$ cat config.mk
export PLATFORM = asap7
export DESIGN_NAME = phy_lane_scheduler
export DESIGN_NICKNAME = d
export VERILOG_FILES = /design/src/rtl/phy_lane_scheduler.sv
export SDC_FILE = /design/constraint.sdc
export NUM_CORES = 1
export LEC_CHECK = 0
export BUFFER_PORTS_ARGS = -buffer_cell BUFx2_ASAP7_75t_R
export CAP_MARGIN = 10
export CORE_MARGIN = 2
export CORE_UTILIZATION = 45
export CORNER = TC
export DETAILED_ROUTE_END_ITERATION = 8
export PLACE_DENSITY_LB_ADDON = 0.12
export SLEW_MARGIN = 10
export SYNTH_ARGS = -nofsm -noshare
export SYNTH_HDL_FRONTEND = slang
export SYNTH_SLANG_ARGS = --single-unit
$ cat constraint.sdc
# times in ps, capacitances in fF
create_clock -name clk4f -period 430 [get_ports clk4f]
set_input_delay 43 -clock clk4f [delete_from_list [all_inputs] [get_ports clk4f]]
set_output_delay 43 -clock clk4f [all_outputs]
set_load 1 [all_outputs]
$ cat src/rtl/phy_lane_scheduler.sv
// ---------------------------------------------------------------------------
// phy_lane_scheduler
//
// Shares the single clk4f serial-side word slot between the four 9-bit
// parallel lanes of the phy. Every lane feeds a small FIFO; one word per
// clk4f cycle is drained in round-robin order towards the parallel-to-serial
// converter.
//
// After reset the block emits SYNC_LEN COM characters (the sync preamble),
// then moves to ACTIVE for good. In ACTIVE it forwards buffered lane data
// and fills empty slots with IDLE characters.
//
// Ports
//   clk4f      sole clock, rising edge
//   reset      asynchronous, active-low reset
//   in0..in3   lane words: bit 8 = push request, bits 7:0 = byte
//   full       per-lane FIFO holds DEPTH entries
//   overflow   sticky per-lane flag, set when a push is dropped
//   out        scheduled word: bit 8 = 1 data, 0 = COM/IDLE filler
//   lane_sel   source lane of the last data word
//   sync_done  preamble finished
// ---------------------------------------------------------------------------
module phy_lane_scheduler #(
  parameter int         DEPTH    = 4,      // power of two, >= 2
  parameter int         SYNC_LEN = 4,      // COM words after reset release
  parameter logic [7:0] COM      = 8'hBC,
  parameter logic [7:0] IDLE     = 8'h7C
) (
  input  logic       clk4f,
  input  logic       reset,
  input  logic [8:0] in0,
  input  logic [8:0] in1,
  input  logic [8:0] in2,
  input  logic [8:0] in3,
  output logic [3:0] full,
  output logic [3:0] overflow,
  output logic [8:0] out,
  output logic [1:0] lane_sel,
  output logic       sync_done
);

  localparam int AW = $clog2(DEPTH);                      // FIFO pointer width
  localparam int CW = $clog2(DEPTH + 1);                  // FIFO count width
  localparam int SW = (SYNC_LEN > 1) ? $clog2(SYNC_LEN) : 1;

  typedef enum logic {
    ST_SYNC,
    ST_ACTIVE
  } state_t;

  state_t           state;
  logic [SW-1:0]    sync_cnt;
  logic [1:0]       rr_ptr;

  logic [8:0]       lane_in [4];
  logic [7:0]       mem     [4][DEPTH];
  logic [AW-1:0]    wr_ptr  [4];
  logic [AW-1:0]    rd_ptr  [4];
  logic [CW-1:0]    cnt     [4];

  logic [3:0]       nonempty;
  logic [3:0]       push;
  logic [3:0]       pop;
  logic [3:0]       drop;
  logic [1:0]       grant;
  logic             grant_vld;

  assign lane_in[0] = in0;
  assign lane_in[1] = in1;
  assign lane_in[2] = in2;
  assign lane_in[3] = in3;

  // -------------------------------------------------------------------------
  // Round-robin search, starting at rr_ptr, over the pre-edge FIFO counts.
  // -------------------------------------------------------------------------
  always_comb begin
    logic [1:0] cand;
    // NOTE: every variable driven here gets a default before any branch, so
    // no path leaves it unassigned and no latch is inferred.
    cand      = '0;
    grant     = rr_ptr;
    grant_vld = 1'b0;
    for (int i = 0; i < 4; i++) begin
      nonempty[i] = (cnt[i] != '0);
    end
    for (int off = 0; off < 4; off++) begin
      cand = rr_ptr + 2'(off);
      if (!grant_vld && nonempty[cand]) begin
        grant_vld = 1'b1;
        grant     = cand;
      end
    end
  end

  // -------------------------------------------------------------------------
  // Push / pop decisions. A push into a full lane still lands when that lane
  // is popped on the same edge, because the slot being written is the one
  // being read out.
  // -------------------------------------------------------------------------
  always_comb begin
    pop  = '0;
    push = '0;
    drop = '0;
    if (state == ST_ACTIVE && grant_vld) begin
      pop = 4'b0001 << grant;
    end
    for (int i = 0; i < 4; i++) begin
      push[i] = lane_in[i][8] && ((cnt[i] != CW'(DEPTH)) || pop[i]);
      drop[i] = lane_in[i][8] && !push[i];
    end
  end

  always_comb begin
    for (int i = 0; i < 4; i++) begin
      full[i] = (cnt[i] == CW'(DEPTH));
    end
  end

  // -------------------------------------------------------------------------
  // FIFO storage.
  // NOTE: the data array has no reset; emptiness is tracked by the counts
  // and pointers, so stale contents are never observed after reset.
  // -------------------------------------------------------------------------
  always_ff @(posedge clk4f) begin
    for (int i = 0; i < 4; i++) begin
      if (push[i]) begin
        mem[i][wr_ptr[i]] <= lane_in[i][7:0];
      end
    end
  end

  // FIFO pointers and counts; pointers wrap naturally since DEPTH is 2^AW.
  // NOTE: sequential state is updated only with non-blocking assignments so
  // every register samples pre-edge values, independent of block ordering.
  always_ff @(posedge clk4f or negedge reset) begin
    if (!reset) begin
      for (int i = 0; i < 4; i++) begin
        wr_ptr[i] <= '0;
        rd_ptr[i] <= '0;
        cnt[i]    <= '0;
      end
    end else begin
      for (int i = 0; i < 4; i++) begin
        if (push[i]) begin
          wr_ptr[i] <= wr_ptr[i] + AW'(1);
        end
        if (pop[i]) begin
          rd_ptr[i] <= rd_ptr[i] + AW'(1);
        end
        case ({push[i], pop[i]})
          2'b10:   cnt[i] <= cnt[i] + CW'(1);
          2'b01:   cnt[i] <= cnt[i] - CW'(1);
          default: cnt[i] <= cnt[i];
        endcase
      end
    end
  end

  // -------------------------------------------------------------------------
  // Scheduler FSM with registered outputs. SYNC emits the COM preamble and
  // never pops; ACTIVE is terminal until reset.
  // -------------------------------------------------------------------------
  always_ff @(posedge clk4f or negedge reset) begin
    if (!reset) begin
      state     <= ST_SYNC;
      sync_cnt  <= '0;
      sync_done <= 1'b0;
      out       <= 9'h000;
      lane_sel  <= 2'd0;
      rr_ptr    <= 2'd0;
      overflow  <= '0;
    end else begin
      // Dropped pushes are flagged in every state and never cleared.
      overflow <= overflow | drop;
      case (state)
        ST_SYNC: begin
          out      <= {1'b0, COM};
          sync_cnt <= sync_cnt + SW'(1);
          if (sync_cnt == SW'(SYNC_LEN - 1)) begin
            state     <= ST_ACTIVE;
            sync_done <= 1'b1;
          end
        end
        ST_ACTIVE: begin
          if (grant_vld) begin
            out      <= {1'b1, mem[grant][rd_ptr[grant]]};
            lane_sel <= grant;
            rr_ptr   <= grant + 2'd1;
          end else begin
            out <= {1'b0, IDLE};
          end
        end
        default: begin
          state <= ST_SYNC;
        end
      endcase
    end
  end

endmodule

# Word level (Yosys, flattened, before mapping)
# Memories as Yosys holds them, arrays and structs flattened.
# Index checks and enable logic that the tools add are counted.
# totals
output_inout_bits,20
mem_bits_rw,128
elab_cells,164
n_memories,1
ff_bits,49
inputBits,38
# mem_list
memory,depth,word_bits,read_ports,rd_ports_with_merged_regs,write_ports,line_no,text
mem,4,32,1,0,4,56,logic [7:0] mem [4][DEPTH];
# op_classes
n_eq_ne,17
bitwise_logic,8
n_lt_le_gt_ge,14
addsub,21
n_mux,46
shift,1
reduce_logical,37
# ops
op,n
two-way mux 32 bit,4
demux 8 bit (select 2 bit),4
two-way mux 8 bit,6
one-hot mux 3 bit (2 select lines),4
adder 2 x 1 -> 2 bit (second input constant),11
greater-or-equal comparator 3 bit (second input constant),6
NOT 2 -> 3 bit,6
one-hot mux 9 bit (2 select lines),1
binary-select mux 8 bit (select 2 bit),1
logical AND 1 bit,16
two-way mux 1 bit,14
adder 3 x 1 -> 3 bit (second input constant),4
equality test 3 bit (second input constant),4
< comparator 2 x 3 -> 1 bit (second input constant),4
< comparator 3 x 1 -> 1 bit (second input constant),4
inequality test 3 bit (second input constant),4
nonzero test 3 bit,4
subtractor 3 x 1 -> 3 bit (second input constant),4
equality test 2 bit (second input constant),5
two-way mux 2 bit,5
two-way mux 9 bit,1
binary-select mux 1 bit (select 2 bit),4
equality test 2 x 1 -> 1 bit (second input constant),4
nonzero test 2 bit,4
9 further kinds,20

# Logic depth before layout (Yosys ltp)
# Gate-level depths: netlist (run 1).
# depth
word_depth,23
mapped_depth,13
depth_no_buf,9

# Worst setup path after synthesis (run 1)
# OpenSTA, ideal clock, no wires.
# synth_timing
path_kind,flip-flop to flip-flop
from,register cnt[0] (netlist bit)
to,register out[1]
setup_ps,22.9
synth_period_minus_slack_ps,403.5
path_stages_with_launch,12
arrival_time_ps,380.6
setup_slack_ps,26.5
path_buffers,4
required_ps,407.1
path_cell_list,DFFASRHQNx1 AND3x4 AO221x1 AO32x1 BUFx6f BUFx12f BUFx4f BUFx3 AO21x1 OA211x2 OR3x1 AOI21x1
# synth_between
elab_chain_len,23
elab_cells_between_ends,33
cone_classes,23 x mux; 2 x bitwise; 7 x reduce/logical; 1 x memory
# synth_lines
item,line_no,text
"start, declared",59,logic [CW-1:0] cnt [4];
"start signal, assigned by index",151,2'b10: cnt[i] <= cnt[i] + CW'(1);
"start signal, assigned by index",152,2'b01: cnt[i] <= cnt[i] - CW'(1);
"start signal, assigned by index",153,default: cnt[i] <= cnt[i];
nonzero test 3 bit *,84,nonempty[i] = (cnt[i] != '0);
binary-select mux 1 bit (select 2 bit),88,if (!grant_vld && nonempty[cand]) begin
two-way mux 1 bit (not written as such),88,
two-way mux 1 bit,88,
logical NOT 1 bit,88,
logical AND 1 bit,88,
two-way mux 1 bit,88,
logical NOT 1 bit,88,
(+5 left out),n/a,
NOT 2 -> 3 bit (not written as such),186,"out <= {1'b1, mem[grant][rd_ptr[grant]]};"
binary-select mux 2 bit (select 2 bit),186,
two-way mux 2 bit (not written as such) (2 in series),186,
NOT 2 -> 3 bit (not written as such),186,
binary-select mux 8 bit (select 2 bit),186,
two-way mux 8 bit (not written as such) (2 in series),186,
two-way mux 9 bit *,185,if (grant_vld) begin
one-hot mux 9 bit (2 select lines) *,175,case (state)
"end signal, assigned",177,"out <= {1'b0, COM};"
"end signal, assigned",186,
"end signal, assigned",190,"out <= {1'b0, IDLE};"
"end, declared",37,"output logic [8:0] out,"
# Every way passes the cells marked *; elsewhere a longest branch is shown, timed or not. The select of a mux whose other input is x is not followed.
# A chain may end at the register's enable or synchronous reset.

# Worst setup path in the final report (run 1)
# layout_timing
from,register cnt[3] (netlist bit)
to,register out[5]
# The elaborated chain is that of the path after synthesis.

==> results of run 1 <==
-- cells in the final DEF (no fill, tap or decap), drive strengths merged, types with 31 or more instances in the layout --
master / instances
BUF: 196
DFFHQN: 128
NAND2: 113
AO21: 92
INV: 81
OA21: 80
NOR2: 61
AND2: 55
OA211: 52
DFFASRHQN: 49
TIEHI: 49
OR3: 31
-- sequential cells by signal, indices dropped and copies added (netlist names) --
name       cells
cnt           12
rr_ptr         2
lane_sel       2
sync_done      1
sync_cnt       2
mem          128
rd_ptr         8
overflow       4
out            9
state          1
wr_ptr         8
-- worst paths after layout --
kind | endpoint | start
min in group asynchronous | cnt[1] | reset
worst min register to register | overflow[2] | overflow[2]
worst max register to register | out[5] | cnt[3]
worst min-delay path | overflow[2] | in2[8]
max in group asynchronous | out[6] | reset
worst max-delay path | out[5] | cnt[3]
-- worst reg2reg max path: stages, from the launching register on --
cell	delay [ps]
DFFASRHQNx1	74
NAND3x1	37
AO221x2	39
AO32x2	44
BUFx16f	35
BUFx12f	59
NAND2x1	9
OA211x2	36
OR3x1	29
OA211x2	35
OR3x1	29
-- layout make-up --
cell class	instances	area, um^2
inverter	75	3.32
tap	122	3.56
clock inverter	7	0.875
tie	49	2.14
clock buffer	24	5.28
sequential	177	55.9
multi-input combinational	596	60.2
timing repair buffer	172	14.2
fill	1481	128
-- cells in the mapped netlist, types with 3 or more instances --
master	instances	area, um^2
AO32x1	4	0.467
AO221x1	11	1.60
NAND3x1	3	0.481
NAND2x2	3	0.437
NAND2x1	110	9.62
OA21x2	80	8.16
AND2x4	3	0.437
AO21x1	91	7.96
BUFx2	18	1.31
OR4x1	9	0.919
AND3x1	11	0.962
OR3x1	31	2.71
DFFASRHQNx1	49	18.6
BUFx12f	4	1.05
BUFx3	17	1.49
BUFx6f	7	1.02
AOI21x1	15	1.75
OAI21x1	8	0.933
OA22x2	3	0.437
DFFHQNx1	128	37.3
XOR2x2	5	0.802
OA211x2	52	6.07
OR2x2	6	0.525
BUFx4f	12	1.40
AND2x2	52	4.55
INVx1	74	3.24
XNOR2x2	23	3.69
NOR2x1	61	5.34
-- what timing repair did --
action	4_1_cts	5_1_grt
hold endpoints to repair	131	37
hold buffers	58	14
gates resized for setup	0	5
setup buffers	0	2
setup endpoints to repair	0	15
-- through the flow --
step | worst slack (ps) | setup TNS [ps]
after floorplan | 26.5 | 0
after global placement | 10.2 | 0
after detailed placement | 11.1 | 0
after CTS | 2.54 | 0
after global routing | -10.8 | -19.9
final | -4.91 | -5.88
-- cells by family (layout without fill, tap and decap cells) --
kind of cell    Yosys count  in the layout  share of synthesized area
compound gates          275            275                      0.232
xor+xnor                 28             28                     0.0357
buf+inv                 133            278                     0.0763
flops                   177            177                      0.445
other cells               1             49                   0.000348
simple gates            293            293                      0.211
-- metal layers --
layer	global-route usage	vias to the layer above	wire length [um]
M3	0.147	279	1270
M6	0	0	0
M1	-	3353	-
M2	0.174	4693	1120
M5	0.0163	0	58
M7	0	-	0
M4	0.0148	53	126
==> results.sh, run 1 <==
export IMPL_status="finished with violations"
export IMPL_crit_path_top_delay_cell="DFFASRHQNx1"
export IMPL_slew_headroom=0.263
export IMPL_postPlaceCellArea_um2=133
export IMPL_numPortBuffers=57
export IMPL_hold_viol=0
export IMPL_finalSetupViolCount=2
export IMPL_diodes=0
export IMPL_netlist_area_um2=126
export IMPL_place_congestion=0.567
export IMPL_critPathBufInv=2
export IMPL_synth_avg_cell_area_um2=0.139
export IMPL_drive_above_1_share=0.397
export IMPL_syn_inst=907
export IMPL_cts_buffer_depth=2
export IMPL_cts_sinks=177
export IMPL_initial_utilization=0.459
export IMPL_design_area_um2=145
export IMPL_finalWirelength_mm=2.58
export IMPL_max_freq_mhz=2300
export IMPL_cp_start_kind="flip-flop"
export IMPL_synthToLayoutAreaGrowth_pct=15.7
export IMPL_clock_skew_ps=6.62
export IMPL_yosys_register_bits=177
export IMPL_layout_nets=1126
export IMPL_violations="setup timing"
export IMPL_worst_pin_slew_ps=236
export IMPL_r2r_cells=10
export IMPL_grt_usage=0.0724
export IMPL_path_delay_family="compound AO/OA/AOI/OAI gates"
export IMPL_drt_first_iter_violations=223
export IMPL_min_path_cells=4
export IMPL_maxCapViolCount=0
export IMPL_crit_type="reg -> reg"
export IMPL_first_global_vias=7594
export IMPL_period_share=1.01
export IMPL_dp_final_hpwl_mm=1.86
export IMPL_hp_class="in -> reg"
export IMPL_cp_end_kind="flip-flop"
export IMPL_yosys_warnings=1
export IMPL_cp_arrival_ps=511
export IMPL_dr_total_vias=8378
export IMPL_root_buffer="BUFx4"
export IMPL_grt_pass1_wl_mm=4.02
export IMPL_post_route_min_period_ps=435
export IMPL_fin_util=0.531
export IMPL_die_w_um=20.7
export IMPL_required_ps=506
export IMPL_coreArea_um2=274
export IMPL_finalNonFillerCells=1222
export IMPL_r2r_slack_ps=-5
export IMPL_hold_slack_ps=3.41
export IMPL_path_cells="NAND3x1 -> AO221x2 -> AO32x2 -> BUFx16f -> BUFx12f -> NAND2x1 -> OA211x2 -> OR3x1 -> OA211x2 -> OR3x1"
export IMPL_path_depth=10
export IMPL_dieArea_um2=429
export IMPL_placed_cells=1116
export IMPL_remaining_drc_errors=0
export IMPL_cts_buffers=17
export IMPL_grt_max_degree=50
export IMPL_grt_setup_unrepaired="true"
export IMPL_async_flop_share=0.277
export IMPL_fp_row_count=61
export IMPL_wl_per_cell_um=2.11
export IMPL_cpPeakStageDelay_ps=74
export IMPL_postRouteAntennaNets=0
export IMPL_drt_pre_antenna_iters=5
export IMPL_ios=58
export IMPL_overflow=0
export IMPL_path_clk_slew_ps=18
export IMPL_slew_viol_final=0
export IMPL_ys_types=40
export IMPL_vias_per_cell=6.86
export IMPL_synth_flop_cell="DFFHQNx1"
export IMPL_yosysSeqAreaShare=0.445
export IMPL_cts_tree="done"
export IMPL_insertion_delay_ps=87
export IMPL_fin_ws_ps=-4.91
export IMPL_htree_levels=4
export IMPL_worstPathMaxFanout=48
export IMPL_die_h_um=20.7
Power of run 1 is left out: the tool's default activity adds up to more than one toggle a clock period on the data nets, which glitch-free logic cannot reach.
==> run 2, diff against run 1 <==
--- a/config.mk
+++ b/config.mk
@@ -5,13 +5,15 @@
 export SDC_FILE = /design/constraint.sdc
 export NUM_CORES = 1
 export LEC_CHECK = 0
-export BUFFER_PORTS_ARGS = -buffer_cell BUFx2_ASAP7_75t_R
 export CAP_MARGIN = 10
 export CORE_MARGIN = 2
 export CORE_UTILIZATION = 45
 export CORNER = TC
+export CTS_CLUSTER_SIZE = 16
 export DETAILED_ROUTE_END_ITERATION = 8
+export DONT_BUFFER_PORTS = 1
 export PLACE_DENSITY_LB_ADDON = 0.12
+export SKIP_LAST_GASP = 1
 export SLEW_MARGIN = 10
 export SYNTH_ARGS = -nofsm -noshare
 export SYNTH_HDL_FRONTEND = slang
==> results.sh, run 2 (same netlist as run 1, synthesis figures left out) <==
export IMPL_status="finished, final reports clean"
export IMPL_cp_arrival_ps=502
export IMPL_slew_viol_final=0
export IMPL_grt_setup_unrepaired="true"
export IMPL_ios=58
export IMPL_diodes=0
export IMPL_required_ps=512
export IMPL_maxCapViolCount=0
export IMPL_cts_buffer_depth=2
export IMPL_grtUsagem4=0.0175
export IMPL_drt_first_iter_violations=278
export IMPL_root_buffer="BUFx4"
export IMPL_hold_viol=0
export IMPL_worstPathMaxFanout=40
export IMPL_cts_buffers=17
export IMPL_insertion_delay_ps=89
export IMPL_finalSetupViolCount=0
export IMPL_m3_usage=0.155
export IMPL_fp_row_count=61
export IMPL_crit_type="reg -> reg"
export IMPL_cts_tree="done"
export IMPL_remaining_drc_errors=0
export IMPL_finalWirelength_mm=2.71
export IMPL_synthToLayoutAreaGrowth_pct=17.8
export IMPL_overflow=0
export IMPL_initial_utilization=0.459
export IMPL_post_route_min_period_ps=420
export IMPL_cp_start_kind="flip-flop"
export IMPL_die_w_um=20.7
export IMPL_grt_busiest_layer="M2"
export IMPL_dp_final_hpwl_mm=1.94
export IMPL_dr_total_vias=8459
export IMPL_use_m2=0.183
export IMPL_final_common_cell="BUFx2"
export IMPL_vias_per_cell=6.80
export IMPL_grt_pass1_wl_mm=4.18
export IMPL_place_congestion=0.559
export IMPL_final_cell_mix="BUFx2, DFFHQNx1, NAND2x1"
export IMPL_drive_above_1_share=0.409
export IMPL_dieArea_um2=429
export IMPL_first_global_vias=7732
export IMPL_max_freq_mhz=2380
export IMPL_die_h_um=20.7
export IMPL_hp_class="in -> reg"
export IMPL_grt_usage=0.0765
export IMPL_grt_max_degree=60
export IMPL_numPortBuffers=0
export IMPL_cp_end_kind="flip-flop"
export IMPL_coreArea_um2=274
export IMPL_path_clk_slew_ps=18
export IMPL_layout_nets=1147
export IMPL_largest_register_ffs=128
export IMPL_period_share=0.977
export IMPL_htree_levels=4
export IMPL_clock_skew_ps=7.48
export IMPL_postRouteAntennaNets=0
export IMPL_wl_per_cell_um=2.18
export IMPL_drt_pre_antenna_iters=5
export IMPL_cts_sinks=177
export IMPL_slew_headroom=0.266
export IMPL_setup_tns_ps=0
export IMPL_worst_pin_slew_ps=235
-- run 2: cell types whose count changed in the layout (fill, tap and decap cells not counted), moves of 3 or more --
cell / before / now
CKINVDCx8: 0 / 4
BUFx2: 130 / 141
BUFx3: 33 / 38
INVx3: 3 / 0
BUFx4f: 1 / 4
INVx6: 2 / 6
-- run 2: cell type report --
type	instances	area, um^2
tie cells	49	2.14
fillers	1509	126
clock inverters	14	3.25
flip-flops and latches	177	55.9
multi-input cells	596	60.2
well taps	122	3.56
clock buffers	18	3.48
repair buffers	193	16.1
inverters	75	3.32
-- run 2: path summary, 6_finish.rpt --
path                                 from   endpoint  slack [ps]  cells past startpoint
min in group asynchronous           reset     cnt[1]           6                      2
worst max-delay path               cnt[3]  mem[2][7]          10                     12
worst min-delay path               in0[8]  wr_ptr[6]           5                      3
worst max register to register     cnt[3]  mem[2][7]          10                     12
worst min register to register  sync_done  sync_done          56                      1
max in group asynchronous           reset     out[1]         360                      2
-- run 2: worst max-delay path: stages, from the launching register on --
cell and delay (ps):
DFFASRHQNx1 73, NAND3x1 37, AO221x1 38, BUFx3 22, AOI22x1 18, BUFx10 34, AOI211x1 27, BUFx3 27
OA211x2 33, AND2x4 35, NOR2x1 15, AO21x1 23, BUFx2 18
-- run 2: per-layer routing --
layer  vias to the layer above  wire length (um)
M6                           0                 0
M2                        4710              1160
M4                          49               148
M7                           -                 0
M3                         304              1340
M5                           0                58
M1                        3396                 -
-- run 2: repair_timing --
action                                  in CTS  in global routing
endpoints found under the setup margin       0                 11
setup buffers                                0                  9
endpoints found under the hold margin      194                  4
gates resized for setup                      0                  6
hold buffers                               139                  2
-- run 2: per-stage QoR --
| stage | std cells | instance area (um^2) | utilization | hold slack (ps) | setup slack, ps |
|---|---|---|---|---|---|
| 6_report | 1244 | 148 | 0.540 | 4.91 | 9.80 |
| 5_1_grt | 1244 | 148 | 0.540 | 0.717 | -8.11 |
| 4_1_cts | 1231 | 147 | 0.535 | 0.348 | 4.86 |
| 3_5_place_dp | 1060 | 130 | 0.473 | 24.1 | 12.0 |
| 3_3_place_gp | 1060 | 130 | 0.473 | 24.1 | 14.2 |
| 2_1_floorplan | 955 | 128 | - | 21.8 | 26.5 |
Power of run 2 is left out for the same reason.
==> run 3, diff against run 2 <==
--- a/config.mk
+++ b/config.mk
@@ -12,7 +12,7 @@
 export CTS_CLUSTER_SIZE = 16
 export DETAILED_ROUTE_END_ITERATION = 8
 export DONT_BUFFER_PORTS = 1
-export PLACE_DENSITY_LB_ADDON = 0.12
+export PLACE_DENSITY_LB_ADDON = 0.3
 export SKIP_LAST_GASP = 1
 export SLEW_MARGIN = 10
 export SYNTH_ARGS = -nofsm -noshare
==> results.sh, run 3 (same netlist as run 1, synthesis figures left out) <==
export IMPL_cts_buffer_depth=2
export IMPL_synthToLayoutAreaGrowth_pct=16.8
export IMPL_cts_tree="done"
export IMPL_slew_headroom=0.283
export IMPL_design_area_um2=147
export IMPL_grt_setup_unrepaired="true"
export IMPL_dp_final_hpwl_mm=1.89
export IMPL_fp_row_count=61
export IMPL_insertion_delay_ps=89
export IMPL_grt_pass1_wl_mm=4.11
export IMPL_place_congestion=0.580
export IMPL_path_clk_slew_ps=18
export IMPL_first_global_vias=7935
export IMPL_numPortBuffers=0
export IMPL_htree_levels=4
export IMPL_status="finished, final reports clean"
export IMPL_place_ws_ps=11.5
export IMPL_die_h_um=20.7
export IMPL_die_w_um=20.7
export IMPL_wl_per_cell_um=2.11
export IMPL_cp_arrival_ps=491
export IMPL_cts_buffers=17
export IMPL_hp_class="in -> reg"
export IMPL_postRouteAntennaNets=0
export IMPL_finalWirelength_mm=2.61
export IMPL_required_ps=497
export IMPL_max_freq_mhz=2360
export IMPL_remaining_drc_errors=0
export IMPL_crit_type="reg -> reg"
export IMPL_worstPathMaxFanout=8
export IMPL_coreArea_um2=274
export IMPL_root_buffer="BUFx4"
export IMPL_ios=58
export IMPL_finalSetupViolCount=0
export IMPL_grt_usage=0.0735
export IMPL_postPlaceCellArea_um2=129
export IMPL_worst_pin_slew_ps=229
export IMPL_period_share=0.986
export IMPL_grtUsagem4=0.0165
export IMPL_drive_above_1_share=0.405
export IMPL_diodes=0
export IMPL_slew_viol_final=0
export IMPL_clock_skew_ps=8.58
export IMPL_dr_total_vias=8570
export IMPL_final_cell_mix="BUFx2, DFFHQNx1, NAND2x1"
export IMPL_m3_usage=0.152
export IMPL_hold_viol=0
export IMPL_largest_register_ffs=128
export IMPL_cts_sinks=177
export IMPL_drt_first_iter_violations=235
export IMPL_cp_end_kind="flip-flop"
export IMPL_fin_ws_ps=5.81
export IMPL_overflow=0
export IMPL_final_common_cell="BUFx2"
export IMPL_layout_nets=1140
export IMPL_vias_per_cell=6.93
export IMPL_use_m2=0.171
export IMPL_fin_util=0.536
export IMPL_initial_utilization=0.459
export IMPL_dieArea_um2=429
export IMPL_grt_busiest_layer="M2"
export IMPL_setup_tns_ps=0
export IMPL_grt_max_degree=50
export IMPL_post_route_min_period_ps=424
export IMPL_drt_pre_antenna_iters=4
export IMPL_cp_start_kind="flip-flop"
export IMPL_maxCapViolCount=0
-- run 3: cell types whose count changed in the layout (fill, tap and decap cells not counted) --
cell,previous run,this run
INVx5,1,2
CKINVDCx8,4,3
INVx6,6,2
INVx8,0,1
CKINVDCx5p33,0,4
BUFx2,141,138
INVx3,0,1
CKINVDCx6p67,1,0
BUFx12f,2,0
CKINVDCx9p33,2,0
BUFx4f,4,2
BUFx3,38,39
-- run 3: path summary, 6_finish.rpt --
check,start,end,slack [ps],cells after the start
setup / recovery,cnt[1],out[6],6,9
hold / removal,in1[8],overflow[1],3,3
setup reg to reg,cnt[1],out[6],6,9
hold reg to reg,sync_done,sync_done,55,1
max in group asynchronous,reset,wr_ptr[1],360,2
min in group asynchronous,reset,out[0],11,2
-- run 3: worst max-delay path, stage by stage, from the launching register on --
cell and delay [ps]:
DFFASRHQNx1 64, AND3x4 39, AO221x1 40, AO32x2 50
BUFx6f 27, OA211x2 36, AO32x1 43, OA211x2 45
AOI211x1 23, OA31x2 33
-- run 3: layout make-up --
type | count | area, um^2
fill | 1482 | 127
sequential | 177 | 55.9
clock buffer | 19 | 3.92
tap | 122 | 3.56
clock inverter | 13 | 2.90
inverter | 75 | 3.32
tie | 49 | 2.14
timing repair buffer | 186 | 14.8
multi-input combinational | 596 | 60.2
-- run 3: repair_timing --
action	4_1_cts	5_1_grt
setup endpoints to repair	0	27
endpoints found under the hold margin	193	7
setup buffers	0	5
gates resized for setup	0	2
hold buffers	133	5
-- run 3: through the flow --
| stage | cells | hold WS [ps] |
|---|---|---|
| 2_1_floorplan | 955 | 21.8 |
| 3_3_place_gp | 1062 | 23.7 |
| 3_5_place_dp | 1062 | 23.7 |
| 4_1_cts | 1227 | 0.0587 |
| 5_1_grt | 1237 | 0.0989 |
| 6_report | 1237 | 2.58 |
-- run 3: metal layers --
metal  wire [um]  vias up
M5            67        0
M6             0        0
M1             -     3382
M2          1070     4787
M4           168       62
M7             0        -
M3          1310      339
Power of run 3 is left out for the same reason.
